$ cat src/rtl/simple_alu_wb_stage.sv
// Execute->writeback pipe register for the simple-ALU lane.
// Two-entry skid queue (slot0 = head) that drains to the RF write port and
// drives the bypass network from the head. Entries are squashed on a CTI
// mispredict or an exception flush.
module simple_alu_wb_stage #(
   parameter int unsigned SIZE_DATA       = 32,
   parameter int unsigned EXECUTION_FLAGS = 6,
   parameter int unsigned SIZE_PHYS_LOG   = 7,
   parameter int unsigned SIZE_AL_LOG     = 7,
   parameter int unsigned SIZE_CTI_MASK   = 8
) (
   input  logic                       clk,
   input  logic                       reset,
   input  logic                       valid_i,
   input  logic [SIZE_DATA-1:0]       result_i,
   input  logic [EXECUTION_FLAGS-1:0] flags_i,
   input  logic [SIZE_PHYS_LOG-1:0]   phyDest_i,
   input  logic                       writesReg_i,
   input  logic [SIZE_AL_LOG-1:0]     alTag_i,
   input  logic [SIZE_CTI_MASK-1:0]   brMask_i,
   output logic                       ready_o,
   input  logic                       exceptionFlush_i,
   input  logic                       ctiMispredict_i,
   input  logic                       ctiResolve_i,
   input  logic [SIZE_CTI_MASK-1:0]   ctiMask_i,
   input  logic                       wbReady_i,
   output logic                       valid_o,
   output logic [SIZE_DATA-1:0]       result_o,
   output logic [EXECUTION_FLAGS-1:0] flags_o,
   output logic [SIZE_PHYS_LOG-1:0]   phyDest_o,
   output logic                       writesReg_o,
   output logic [SIZE_AL_LOG-1:0]     alTag_o,
   output logic                       bypassValid_o,
   output logic [SIZE_PHYS_LOG-1:0]   bypassTag_o,
   output logic [SIZE_DATA-1:0]       bypassData_o
);

   typedef struct packed {
      logic [SIZE_DATA-1:0]       result;
      logic [EXECUTION_FLAGS-1:0] flags;
      logic [SIZE_PHYS_LOG-1:0]   dest;
      logic                       wr;
      logic [SIZE_AL_LOG-1:0]     al;
      logic [SIZE_CTI_MASK-1:0]   mask;
   } entry_t;

   entry_t                   r_slot [2];
   logic [1:0]               r_count;

   entry_t                   w_next_slot [2];
   logic [1:0]               w_next_count;
   entry_t                   w_in;
   entry_t                   w_res0;
   entry_t                   w_res1;
   logic [SIZE_CTI_MASK-1:0] w_keep_mask;
   logic                     w_kill0;
   logic                     w_kill1;
   logic                     w_kill_in;
   logic                     w_push;
   logic                     w_pop;
   logic                     w_keep0;
   logic                     w_keep1;

   assign ready_o   = (r_count != 2'd2);

   assign w_kill0   = ctiMispredict_i & (r_count != 2'd0) & (|(r_slot[0].mask & ctiMask_i));
   assign w_kill1   = ctiMispredict_i & (r_count == 2'd2) & (|(r_slot[1].mask & ctiMask_i));
   assign w_kill_in = ctiMispredict_i & (|(brMask_i & ctiMask_i));

   // A head being killed or flushed this cycle must never reach the RF port.
   assign valid_o   = (r_count != 2'd0) & ~exceptionFlush_i & ~w_kill0;
   assign w_pop     = valid_o & wbReady_i;
   assign w_push    = valid_i & ready_o & ~exceptionFlush_i & ~w_kill_in;

   // Surviving stored entries; a popped head does not survive.
   assign w_keep0   = (r_count != 2'd0) & ~w_kill0 & ~w_pop;
   assign w_keep1   = (r_count == 2'd2) & ~w_kill1;

   // Mispredict outranks resolve, so a resolve only clears bits when no kill is pending.
   assign w_keep_mask = (ctiResolve_i & ~ctiMispredict_i) ? ~ctiMask_i : '1;

   // Incoming and stored entries with resolved CTI bits cleared.
   always_comb begin
      w_in.result = result_i;
      w_in.flags  = flags_i;
      w_in.dest   = phyDest_i;
      w_in.wr     = writesReg_i;
      w_in.al     = alTag_i;
      w_in.mask   = brMask_i & w_keep_mask;
      w_res0      = r_slot[0];
      w_res0.mask = r_slot[0].mask & w_keep_mask;
      w_res1      = r_slot[1];
      w_res1.mask = r_slot[1].mask & w_keep_mask;
   end

   // Compact survivors toward slot0, then append the incoming entry behind them.
   always_comb begin
      w_next_slot[0] = r_slot[0];
      w_next_slot[1] = r_slot[1];
      w_next_count   = 2'd0;
      if (w_keep0) begin
         w_next_slot[0] = w_res0;
         if (w_keep1) begin
            w_next_slot[1] = w_res1;
            w_next_count   = 2'd2;
         end else if (w_push) begin
            w_next_slot[1] = w_in;
            w_next_count   = 2'd2;
         end else begin
            w_next_count   = 2'd1;
         end
      end else if (w_keep1) begin
         w_next_slot[0] = w_res1;
         if (w_push) begin
            w_next_slot[1] = w_in;
            w_next_count   = 2'd2;
         end else begin
            w_next_count   = 2'd1;
         end
      end else if (w_push) begin
         w_next_slot[0] = w_in;
         w_next_count   = 2'd1;
      end
   end

   // Queue state: reset clears contents, flush only empties the queue.
   always_ff @(posedge clk) begin
      if (reset) begin
         r_count   <= 2'd0;
         r_slot[0] <= '0;
         r_slot[1] <= '0;
      end else if (exceptionFlush_i) begin
         r_count   <= 2'd0;
      end else begin
         r_count   <= w_next_count;
         r_slot[0] <= w_next_slot[0];
         r_slot[1] <= w_next_slot[1];
      end
   end

   assign result_o      = r_slot[0].result;
   assign flags_o       = r_slot[0].flags;
   assign phyDest_o     = r_slot[0].dest;
   assign writesReg_o   = r_slot[0].wr;
   assign alTag_o       = r_slot[0].al;
   assign bypassValid_o = valid_o & r_slot[0].wr;
   assign bypassTag_o   = r_slot[0].dest;
   assign bypassData_o  = r_slot[0].result;

`ifndef SYNTHESIS
   a_misp_resolve_exclusive : assert property (@(posedge clk) disable iff (reset)
      !(ctiMispredict_i && ctiResolve_i));
   // Upstream must not present a result while stalled; a flush discards it anyway.
   a_no_push_when_full : assert property (@(posedge clk) disable iff (reset)
      !(valid_i && !ready_o && !exceptionFlush_i));
`endif

endmodule
$ cat config.mk
export PLATFORM = asap7
export DESIGN_NAME = simple_alu_wb_stage
export DESIGN_NICKNAME = d
export VERILOG_FILES = /design/src/rtl/simple_alu_wb_stage.sv
export SDC_FILE = /design/constraint.sdc
export NUM_CORES = 1
export LEC_CHECK = 0
export BUFFER_PORTS_ARGS = -buffer_cell BUFx2_ASAP7_75t_R
export CORE_MARGIN = 1
export CORE_UTILIZATION = 55
export CORNER = TC
export DETAILED_ROUTE_END_ITERATION = 12
export PLACE_DENSITY = 0.93
export SLEW_MARGIN = 20
export SYNTH_ARGS = -nofsm -noshare
export SYNTH_HDL_FRONTEND = slang
export SYNTH_SLANG_ARGS = --single-unit
$ cat constraint.sdc
# times in ps, capacitances in fF
create_clock -name clk -period 400 [get_ports clk]
set_clock_uncertainty 15 [all_clocks]
set_input_delay 80 -clock clk [delete_from_list [all_inputs] [get_ports clk]]
set_output_delay 80 -clock clk [all_outputs]
set_load 5 [all_outputs]
Word level (Yosys, flattened, before mapping)
Memory sizes are Yosys's and may differ from the RTL's.
Cells that the tools add are included.
{ "op_classes": {"n_addsub": 0, "shifts": 0, "reduce_logical": 5, "n_eq_ne": 2, "n_lt_le_gt_ge": 0, "bitwise_logic": 31, "n_div": 0, "n_mul": 0, "mux": 19} }
{ "ops": {"columns": ["op", "count"], "rows": [
  ["$mux W61", 7],
  ["$mux W122", 1],
  ["$and A8 B8 Y8", 6],
  ["$reduce_or A8 Y1", 3],
  ["$and A1 B1 Y1", 16],
  ["$mux W2", 4],
  ["$mux W8", 1],
  ["$not A8 Y8", 1],
  ["$mux W1", 6],
  ["$not A1 Y1", 6],
  ["$eq A2 B2 Y1 const B", 1],
  ["$ne A2 B2 Y1 const B", 1],
  ["$or A1 B1 Y1", 2],
  ["$reduce_bool A2 Y1", 1],
  ["$reduce_or A2 Y1", 1]
]} }
{ "word_totals": {"output_inout_bits": 95, "word_cells": 59, "reg_bits": 2, "romBits": 0, "latch_bits": 0, "input_bits": 76, "ram_bits": 122, "mem_count": 1} }
{ "memory_table": {"columns": ["memory", "depth", "width", "rd", "rd_ports_with_merged_regs", "write_ports", "line", "source"], "rows": [
  ["r_slot", 2, 61, 2, 0, 2, "47", "entry_t r_slot [2];"]
]} }

Logic depth before layout (Yosys ltp)
Gate-level depths: netlist of the first run.
An unclocked memory read counts as a cell.
{ "logic_depth": {"ltp_word": 11, "depth_mapped": 10, "depth_no_buf": 7} }

Worst setup path before layout of the first run
Ideal clock, no wire load.
{ "synth_timing": {"path_type": "in2reg", "startpoint": "in exceptionFlush_i", "endpoint": "mem r_slot[0][100] (netlist bit)", "path_slack_ps": 36.5, "t_arrival_ps": 330.4, "path_buffers": 3, "setup_ps": 18.1, "path_stages": 10, "required_ps": 366.9, "path_cell_list": "BUFx6f -> INVx1 -> AO21x1 -> OR2x2 -> AO21x1 -> BUFx6f -> NAND2x2 -> AND4x2 -> BUFx6f -> AO22x2"} }
{ "synth_rtl": {"columns": ["item", "line", "source"], "rows": [
  ["start: declaration", "22", "input logic exceptionFlush_i,"],
  ["end: declaration", "47", null]
]} }

==> flow_summary.toml, run 1 <==
[outcome]
outcome = "finished, violations left"
violations = "negative setup slack"

[global_route]
busiest_layer = "M2"
grt_pass1_wl_mm = 3.40
overflow = 0
use_m3_pct = 22.5
grtUsagem2_pct = 22.9
grt_pass1_vias = 7166
grt_max_degree = 35
gr-usage-all-layers_pct = 10.8
use_m4_pct = 2.97

[detailed_routing]
firstDrtPassIters = 4
drc_errors = 0
ant_nets = 0
drtIter0Drc = 199
vias = 7609
vias_per_cell = 7.23
routedWlPerCell_um = 2.05
routed_wl_mm = 2.16

[finish]
syn_to_final_growth_pct = 14.1
nets = 1018
drive_above_1_share_pct = 33.8
fillCellCount = 906
stdcell_area_um2 = 114
n_antenna_cell = 0

[synthesis]
ys_async_sr_fraction_pct = 0
synth_common_cells = "NAND2x1 (133), BUFx2 (132), INVx1 (129), DFFHQNx1 (124), AO21x1 (83)"
synth_top_flop_cell = "DFFHQNx1"
synth.top_cells.by_area = "DFFHQNx1 (36%), NAND2x1 (12%), BUFx2 (9.6%)"
synth.most_common_cell = "NAND2x1"
synth_seq_area_share_pct = 36.0
synth_seq_cells = 124
postSynthAreaPerCell_um2 = 0.117
ys_types = 31
syn_area_um2 = 100
ys_warn_count = 1
synth_nets = 933
synth_cells = 857
yosysTopAreaCell = "DFFHQNx1"
synth_top_area_share_pct = 36.0

[power_and_ir_drop]
leakage_nw = 112
max-vdd-ir-drop_uv = 3230
power_density_nw_per_um2 = 7920
power_mw = 0.907

[worst_hold_path]
hp-class = "in -> reg"
whs_path_depth = 2

[sta]
worst_pin_slew_ps = 145
max_slew_margin_pct = 54.8
worst_slack_ps = -15.9
hold_viol = 0
post-route-period-util_pct = 104
slew_viol_final = 0
grt_setup_unrepaired = "yes"
finalCriticalPeriod_ps = 416
fin_setup_tns_ps = -18.4
setup_viol = 2
fmax_mhz = 2400

[die]
io_pins = 171
rows = 49
dieArea_um2 = 240
floorplan.initialDensity_pct = 56.4
fp.dieH_um = 15.5
die_w_um = 15.5
fp.coreArea_um2 = 178

[placed_design]
gp_congestion = 0.548
dp_hpwl_mm = 1.53
pre_cts_slack_ps = 3.77
portBuffers = 170
place_area_um2 = 108

[setup_path]
crit_arrival_ps = 321
cp_max_fo = 2
critPathKind = "reg -> out"
cp-end-kind = "primary output"
critPathRequiredTime_ps = 305
startpoint_type = "register"
rr_worst_depth = 9

[cts]
cts_sinks = 124
cts-root-buf = "BUFx4"
tritoncts = "done"
h-tree-depth = 4
clk_pin_slew_ps = 15
cts.path.max_buffers = 2
clock_latency_ps = 87
numCtsBuffers = 17

[flow_run]
max_cap_viol_count = 0
==> registers in the layout, summed over array words and instances (netlist names) <==
name	cells
r_slot	122
r_count	2
==> cell families (layout without fill, tap and decap cells) <==
logic type	after synthesis	count (layout)	synth area share (%)
flip-flops	124	124	36.0
buffers and inverters	273	371	16.7
XOR/XNOR	1	1	0.160
AND/OR/NAND/NOR	216	216	19.0
AO/OA/AOI/OAI	243	243	28.2
==> critical path, cell delays in order (launching register included) <==
cell and delay [ps]:
DFFHQNx1 57, INVx1 11, AO22x1 26, OR4x1 44, AO21x1 28, OR3x1 32, INVx1 13, BUFx3 25
==> per-layer routing <==
metal  routed length (µm)  vias to the layer above
M1                      -                     2898
M7                      0                        -
M2                    731                     4024
M4                    220                      133
M5                    112                        0
M3                   1100                      554
M6                      0                        0
==> power breakdown <==
group	internal, mW	total [mW]	switching, mW
registers	0.374	0.375	0.00181
clock network	0.276	0.440	0.164
logic	0.0387	0.0911	0.0523
==> what timing repair did <==
item | 4_1_cts | 5_1_grt
hold endpoints to repair | 0 | 6
setup endpoints to repair | 2 | 2
hold buffers | 0 | 6
pin swaps | 1 | 0
setup buffers | 2 | 3
resized for setup | 2 | 0
==> cells in the final DEF, fill, tap and decap left out, types with 3 or more instances in the layout <==
cell and count:
AO22x2 50, OAI22x1 7, BUFx10 19, AOI21x1 3
AND2x2 5, NAND2x1 133, BUFx6f 11, INVx5 5
INVx1 129, BUFx3 25, AO22x1 12, DFFHQNx1 124
OA21x2 9, AND3x1 10, OA22x2 7, AOI22x1 4
OAI21x1 55, NOR2x1 3, OR2x2 3, AO21x1 83
BUFx2 174, OR3x1 56, AO32x1 8
==> metrics by stage <==
step | utilization [%] | hold WS, ps | cells
6_report | 64.4 | 3.49 | 1053
4_1_cts | 64.0 | 4.26 | 1044
2_1_floorplan | - | 35.3 | 857
5_1_grt | 64.4 | 0.0288 | 1053
3_5_place_dp | 60.6 | 37.1 | 1010
3_3_place_gp | 60.6 | 36.3 | 1010
==> worst paths after layout <==
| check | endpoint | slack, ps | startpoint |
|---|---|---|---|
| worst min-delay path | r_slot[0][106]$_SDFFCE_PN0P_ | 3 | result_i[16] |
| worst min register to register | r_slot[0][0]$_SDFFCE_PN0P_ | 37 | r_slot[0][0]$_SDFFCE_PN0P_ |
| worst max register to register | r_slot[0][85]$_SDFFCE_PN0P_ | 30 | r_slot[0][0]$_SDFFCE_PN0P_ |
| worst max-delay path | bypassValid_o | -16 | r_slot[0][0]$_SDFFCE_PN0P_ |
==> layout make-up <==
cell class | instances | area [µm²] | area share, %
timing repair buffer | 210 | 16.5 | 14.4
multi-input combinational | 460 | 47.5 | 41.5
sequential | 124 | 36.2 | 31.6
tap | 98 | 2.86 | 2.50
inverter | 129 | 5.64 | 4.93
clock buffer | 24 | 5.09 | 4.44
clock inverter | 8 | 0.773 | 0.675
No activity file was read; power rests on OpenSTA's default activity.
==> run 2: changes to the inputs <==
Settings changed: GPL_TIMING_DRIVEN from default to 0.
==> flow_summary.toml, run 2 (synthesized netlist as in run 1, its figures left out) <==
[sta]
slew_viol_final = 0
fmax_mhz = 2430
hold_viol = 0
setup_viol = 2
worst_slack_ps = -11.5
max_slew_margin_pct = 66.4
finalCriticalPeriod_ps = 412
fin_setup_tns_ps = -12.9
worst_pin_slew_ps = 108
grt_setup_unrepaired = "yes"
post-route-period-util_pct = 103

[die]
rows = 49
io_pins = 171
fp.coreArea_um2 = 178
die_w_um = 15.5
fp.dieH_um = 15.5
dieArea_um2 = 240
floorplan.initialDensity_pct = 56.4

[cts]
tritoncts = "done"
clk_pin_slew_ps = 14
numCtsBuffers = 17
cts-root-buf = "BUFx4"
cts.path.max_buffers = 2
cts_sinks = 124
holdBufCountCts = 0
h-tree-depth = 4
clock_latency_ps = 83

[worst_hold_path]
hp-class = "in -> reg"
hp-start = "alTag_i[5]"

[finish]
fin_cells = 1158
regArea_um2 = 36.2
largest_register_ffs = 122
regMostFlops = "r_slot"
layout_common_cells = "BUFx2 (299), NAND2x1 (133), INVx1 (129)"
largest_registers = "r_slot (122), r_count (2)"
final_common_cell = "BUFx2"
n_antenna_cell = 0
syn_to_final_growth_pct = 20.8
nets = 1125
multi_input_area_um2 = 47.5
drive_above_1_share_pct = 40.5
fillCellCount = 855

[detailed_routing]
m3WireLength_mm = 1.09
vias = 7680
route.m4.wl_um = 218
routed_wl_mm = 2.15
firstDrtPassIters = 4
vias_per_cell = 6.63
ant_nets = 0
wl_m2_um = 716
routedWlPerCell_um = 1.85
drc_errors = 0
drtIter0Drc = 125

[global_route]
gr-usage-all-layers_pct = 10.8
grt_max_degree = 17
grt_pass1_vias = 7183
grt_pass1_wl_mm = 3.38
overflow = 0

[setup_path]
critPathRequiredTime_ps = 305
crit_buf_inv = 3
critPathKind = "reg -> out"
cp_max_fo = 2
startpoint_type = "register"
crit_path_max_incr_delay_ps = 57
crit_chain = "INVx1 > AO22x1 > OR4x1 > AO21x2 > OR3x1 > INVx1 > BUFx3"
cp-end-kind = "primary output"
worstSetupStartpoint = "r_slot[0][2]$_SDFFCE_PN0P_"
critPathTopFamily = "simple AND/OR/NAND/NOR gates"
crit_path_frequent_cell = "INVx1"
cp_slowest_cell = "DFFHQNx1"
r2r-start = "r_slot[0][2]$_SDFFCE_PN0P_"
crit_arrival_ps = 317

[placed_design]
dp_cells = 1122
gp_congestion = 0.554
portBuffers = 167
dp_hpwl_mm = 1.60

[power_and_ir_drop]
power_density_nw_per_um2 = 7180
leakage_nw = 123
max-vdd-ir-drop_uv = 2580
power_mw = 0.871

[flow_run]
max_cap_viol_count = 0

[outcome]
outcome = "finished, violations left"
violations = "negative setup slack"
## run 2: path summary, 6_finish.rpt
path / end / slack (ps) / cells past startpoint
worst max-delay path: bypassValid_o / -12 / 7
worst min-delay path: r_slot[0][74]$_SDFFCE_PN0P_ / 6 / 2
worst max register to register: r_slot[0][94]$_SDFFCE_PN0P_ / 11 / 10
worst min register to register: r_slot[0][4]$_SDFFCE_PN0P_ / 37 / 1
## run 2: final cells by class
cell class	instances	area share, %
sequential	124	29.8
multi-input combinational	460	39.2
clock inverter	3	0.180
timing repair buffer	173	10.5
inverter	129	4.65
clock buffer	27	4.15
buffer	144	9.14
tap	98	2.36
## run 2: timing repair
| action | in CTS | in global routing |
|---|---|---|
| gates resized for setup | 3 | 0 |
| setup buffers | 3 | 3 |
| endpoints found under the setup margin | 2 | 2 |
| pin swaps | 2 | 1 |
## run 2: where the power goes
part	switching, mW	internal (mW)
Combinational	0.0529	0.0411
Sequential	0.00178	0.374
Clock	0.144	0.256
Total	0.199	0.672
## run 2: layer usage
layer  vias to the layer above  GRT usage, %  share of wire [%]
M7                           -             0                  0
M6                           0             0                  0
M5                           0          4.77                5.8
M4                         119          2.79                 10
M3                         528          22.4                 51
M2                        3923          22.5                 33
M1                        3110             -                  -
## run 2: through the flow
| step | setup WS [ps] | hold slack (ps) | util (%) | area, µm² |
|---|---|---|---|---|
| after floorplan | 36.5 | 35.3 | - | 100 |
| after global placement | -14.9 | 36.3 | 64.9 | 115 |
| after detailed placement | -17.2 | 36.9 | 64.9 | 115 |
| after CTS | -8.76 | 4.50 | 68.0 | 121 |
| after global routing | -21.6 | 1.05 | 68.1 | 121 |
| final | -11.5 | 6.45 | 68.1 | 121 |
==> run 3: changes to the inputs <==
Settings changed: ABC_AREA from default to 1, PLACE_DENSITY 0.93 to 0.91.
==> flow_summary.toml, run 3 <==
[outcome]
outcome = "completed"

[worst_hold_path]
hp-class = "in -> reg"
min_to = "r_slot[0][81]$_SDFFCE_PN0P_"
whs_path_depth = 5
hp-start = "phyDest_i[4]"

[cts]
tritoncts = "done"
holdBufCountCts = 0
clk_pin_slew_ps = 16
cts_sinks = 124
cts-root-buf = "BUFx4"
clock_latency_ps = 85
cts.path.max_buffers = 2
h-tree-depth = 4
numCtsBuffers = 17

[setup_path]
r2r_slack_ps = 22
cp_max_fo = 3
r2r_end = "r_slot[0][118]$_SDFFCE_PN0P_"
r2r-start = "r_slot[0][66]$_SDFFCE_PN0P_"
crit_arrival_ps = 295
critPathKind = "reg -> out"
rr_worst_depth = 11
cp-end-kind = "primary output"
critPathRequiredTime_ps = 305
startpoint_type = "register"

[finish]
n_antenna_cell = 0
drive_above_1_share_pct = 27.5
final_common_cell = "BUFx2"
fillCellCount = 1352
largest_register_ffs = 122
regMostFlops = "r_slot"
nets = 1594
fin_cells = 1649
layout_common_cells = "BUFx2 (321), NAND2x1 (254), NOR2x1 (232)"
syn_to_final_growth_pct = 15.5
largest_registers = "r_slot (122), r_count (2)"
stdcell_area_um2 = 167

[detailed_routing]
routed_wl_mm = 2.81
vias = 10533
vias_per_cell = 6.39
drc_errors = 0
routedWlPerCell_um = 1.70
firstDrtPassIters = 4
ant_nets = 0
drtIter0Drc = 137

[global_route]
use_m4_pct = 2.88
gr-usage-all-layers_pct = 10.4
busiest_layer = "M2"
use_m3_pct = 21.6
grt_pass1_wl_mm = 4.53
grtUsagem2_pct = 23.3
grt_pass1_vias = 9872
grt_max_degree = 17
overflow = 0

[die]
rows = 59
die_w_um = 18.2
dieArea_um2 = 332
floorplan.initialDensity_pct = 56.2
fp.coreArea_um2 = 257
fp.dieH_um = 18.2
io_pins = 171

[placed_design]
portBuffers = 170
gp_congestion = 0.556
pre_cts_slack_ps = -21.1
dp_hpwl_mm = 2.16
dp_cells = 1610
place_area_um2 = 160

[synthesis]
synth_nets = 1398
synth_cells = 1322
synth_top_flop_cell = "DFFHQNx1"
synth_top_area_share_pct = 25.0
synth_common_cells = "NAND2x1 (254), NOR2x1 (232), OAI21x1 (185), INVx1 (184), BUFx2 (151)"
ys_async_sr_fraction_pct = 0
syn_area_um2 = 145
ys_types = 25
postSynthAreaPerCell_um2 = 0.109
yosysTopAreaCell = "DFFHQNx1"
synth.most_common_cell = "NAND2x1"
synth_seq_cells = 124
synth_seq_area_share_pct = 25.0
synth.top_cells.by_area = "DFFHQNx1 (25%), NAND2x1 (15%), OAI21x1 (15%)"
ys_warn_count = 1

[flow_run]
max_cap_viol_count = 0

[sta]
hold_viol = 0
setup_viol = 0
fin_setup_tns_ps = 0
post-route-period-util_pct = 97.6
worst_pin_slew_ps = 92.7
fmax_mhz = 2560
max_slew_margin_pct = 71.0
finalCriticalPeriod_ps = 390
worst_slack_ps = 9.52
slew_viol_final = 0

[power_and_ir_drop]
power_mw = 1.08
leakage_nw = 154
power_density_nw_per_um2 = 6460
max-vdd-ir-drop_uv = 3360
[run 3: cell types whose count changed in the layout (fill, tap and decap cells not counted), moves of 16 or more]
cell     previous run  this run
NOR2x1              3       232
NAND2x1           133       254
AOI22x1             4        20
NAND3x1             0        66
AO21x1             82         2
BUFx2             299       321
OAI21x1            55       185
INVx1             129       180
AO22x2             50         0
AND2x2              5        21
AOI21x1             3        20
OR3x1              56        15
[run 3: power by group]
| group | switching (mW) | internal, mW |
|---|---|---|
| logic | 0.149 | 0.0848 |
| clock network | 0.169 | 0.281 |
| registers | 0.00563 | 0.389 |
| total | 0.324 | 0.755 |
[run 3: layout make-up]
class | instances | area, µm² | area share, %
tap | 118 | 3.44 | 2.06
sequential | 124 | 36.2 | 21.7
timing repair buffer | 177 | 13.0 | 7.79
buffer | 166 | 13.4 | 8.04
multi-input combinational | 836 | 86.1 | 51.6
clock buffer | 24 | 5.18 | 3.10
inverter | 196 | 8.88 | 5.32
clock inverter | 8 | 0.758 | 0.454
[run 3: cells by family after synthesis]
family | after synthesis | share of synthesized area (%)
simple gates | 600 | 40.0
flops | 124 | 25.0
compound gates | 236 | 19.6
buf+inv | 362 | 15.4
[run 3: routing by layer]
metal,wire length [µm],vias up
M4,301,104
M1,-,4357
M2,1010,5482
M3,1400,590
M7,0,-
M6,0,0
M5,98,0
[run 3: worst max-delay path by stage]
| stage | from | end | slack [ps] | depth (start not counted) |
|---|---|---|---|---|
| floorplan | ctiMask_i[3] | r_slot[0][100]$_SDFFCE_PN0P_ | 49 | 11 |
| global placement | ctiMask_i[2] | r_slot[0][118]$_SDFFCE_PN0P_ | -18 | 13 |
| detailed placement | ctiMask_i[2] | r_slot[0][118]$_SDFFCE_PN0P_ | -21 | 13 |
| CTS | r_slot[0][2]$_SDFFCE_PN0P_ | bypassValid_o | 3 | 7 |
| global route | r_slot[0][5]$_SDFFCE_PN0P_ | bypassValid_o | -2 | 7 |
| finish | r_slot[0][2]$_SDFFCE_PN0P_ | bypassValid_o | 10 | 7 |
[run 3: worst max-delay path, stage by stage (launching register included)]
cell and delay (ps):
DFFHQNx1 62, INVx2 18, AOI22x1 19, NAND2x1 14, OAI21x1 18, AND3x1 30, AND2x2 22, BUFx2 26
[run 3: what timing repair did]
| item | in CTS | in global routing |
|---|---|---|
| setup endpoints to repair | 0 | 1 |
| gates resized for setup | 0 | 4 |
| setup buffers | 0 | 7 |
[run 3: through the flow]
stage	hold slack (ps)	utilization [%]
2_1_floorplan	40.1	-
3_3_place_gp	41.7	62.3
3_5_place_dp	42.2	62.3
4_1_cts	24.5	64.6
5_1_grt	22.5	64.9
6_report	24.7	64.9
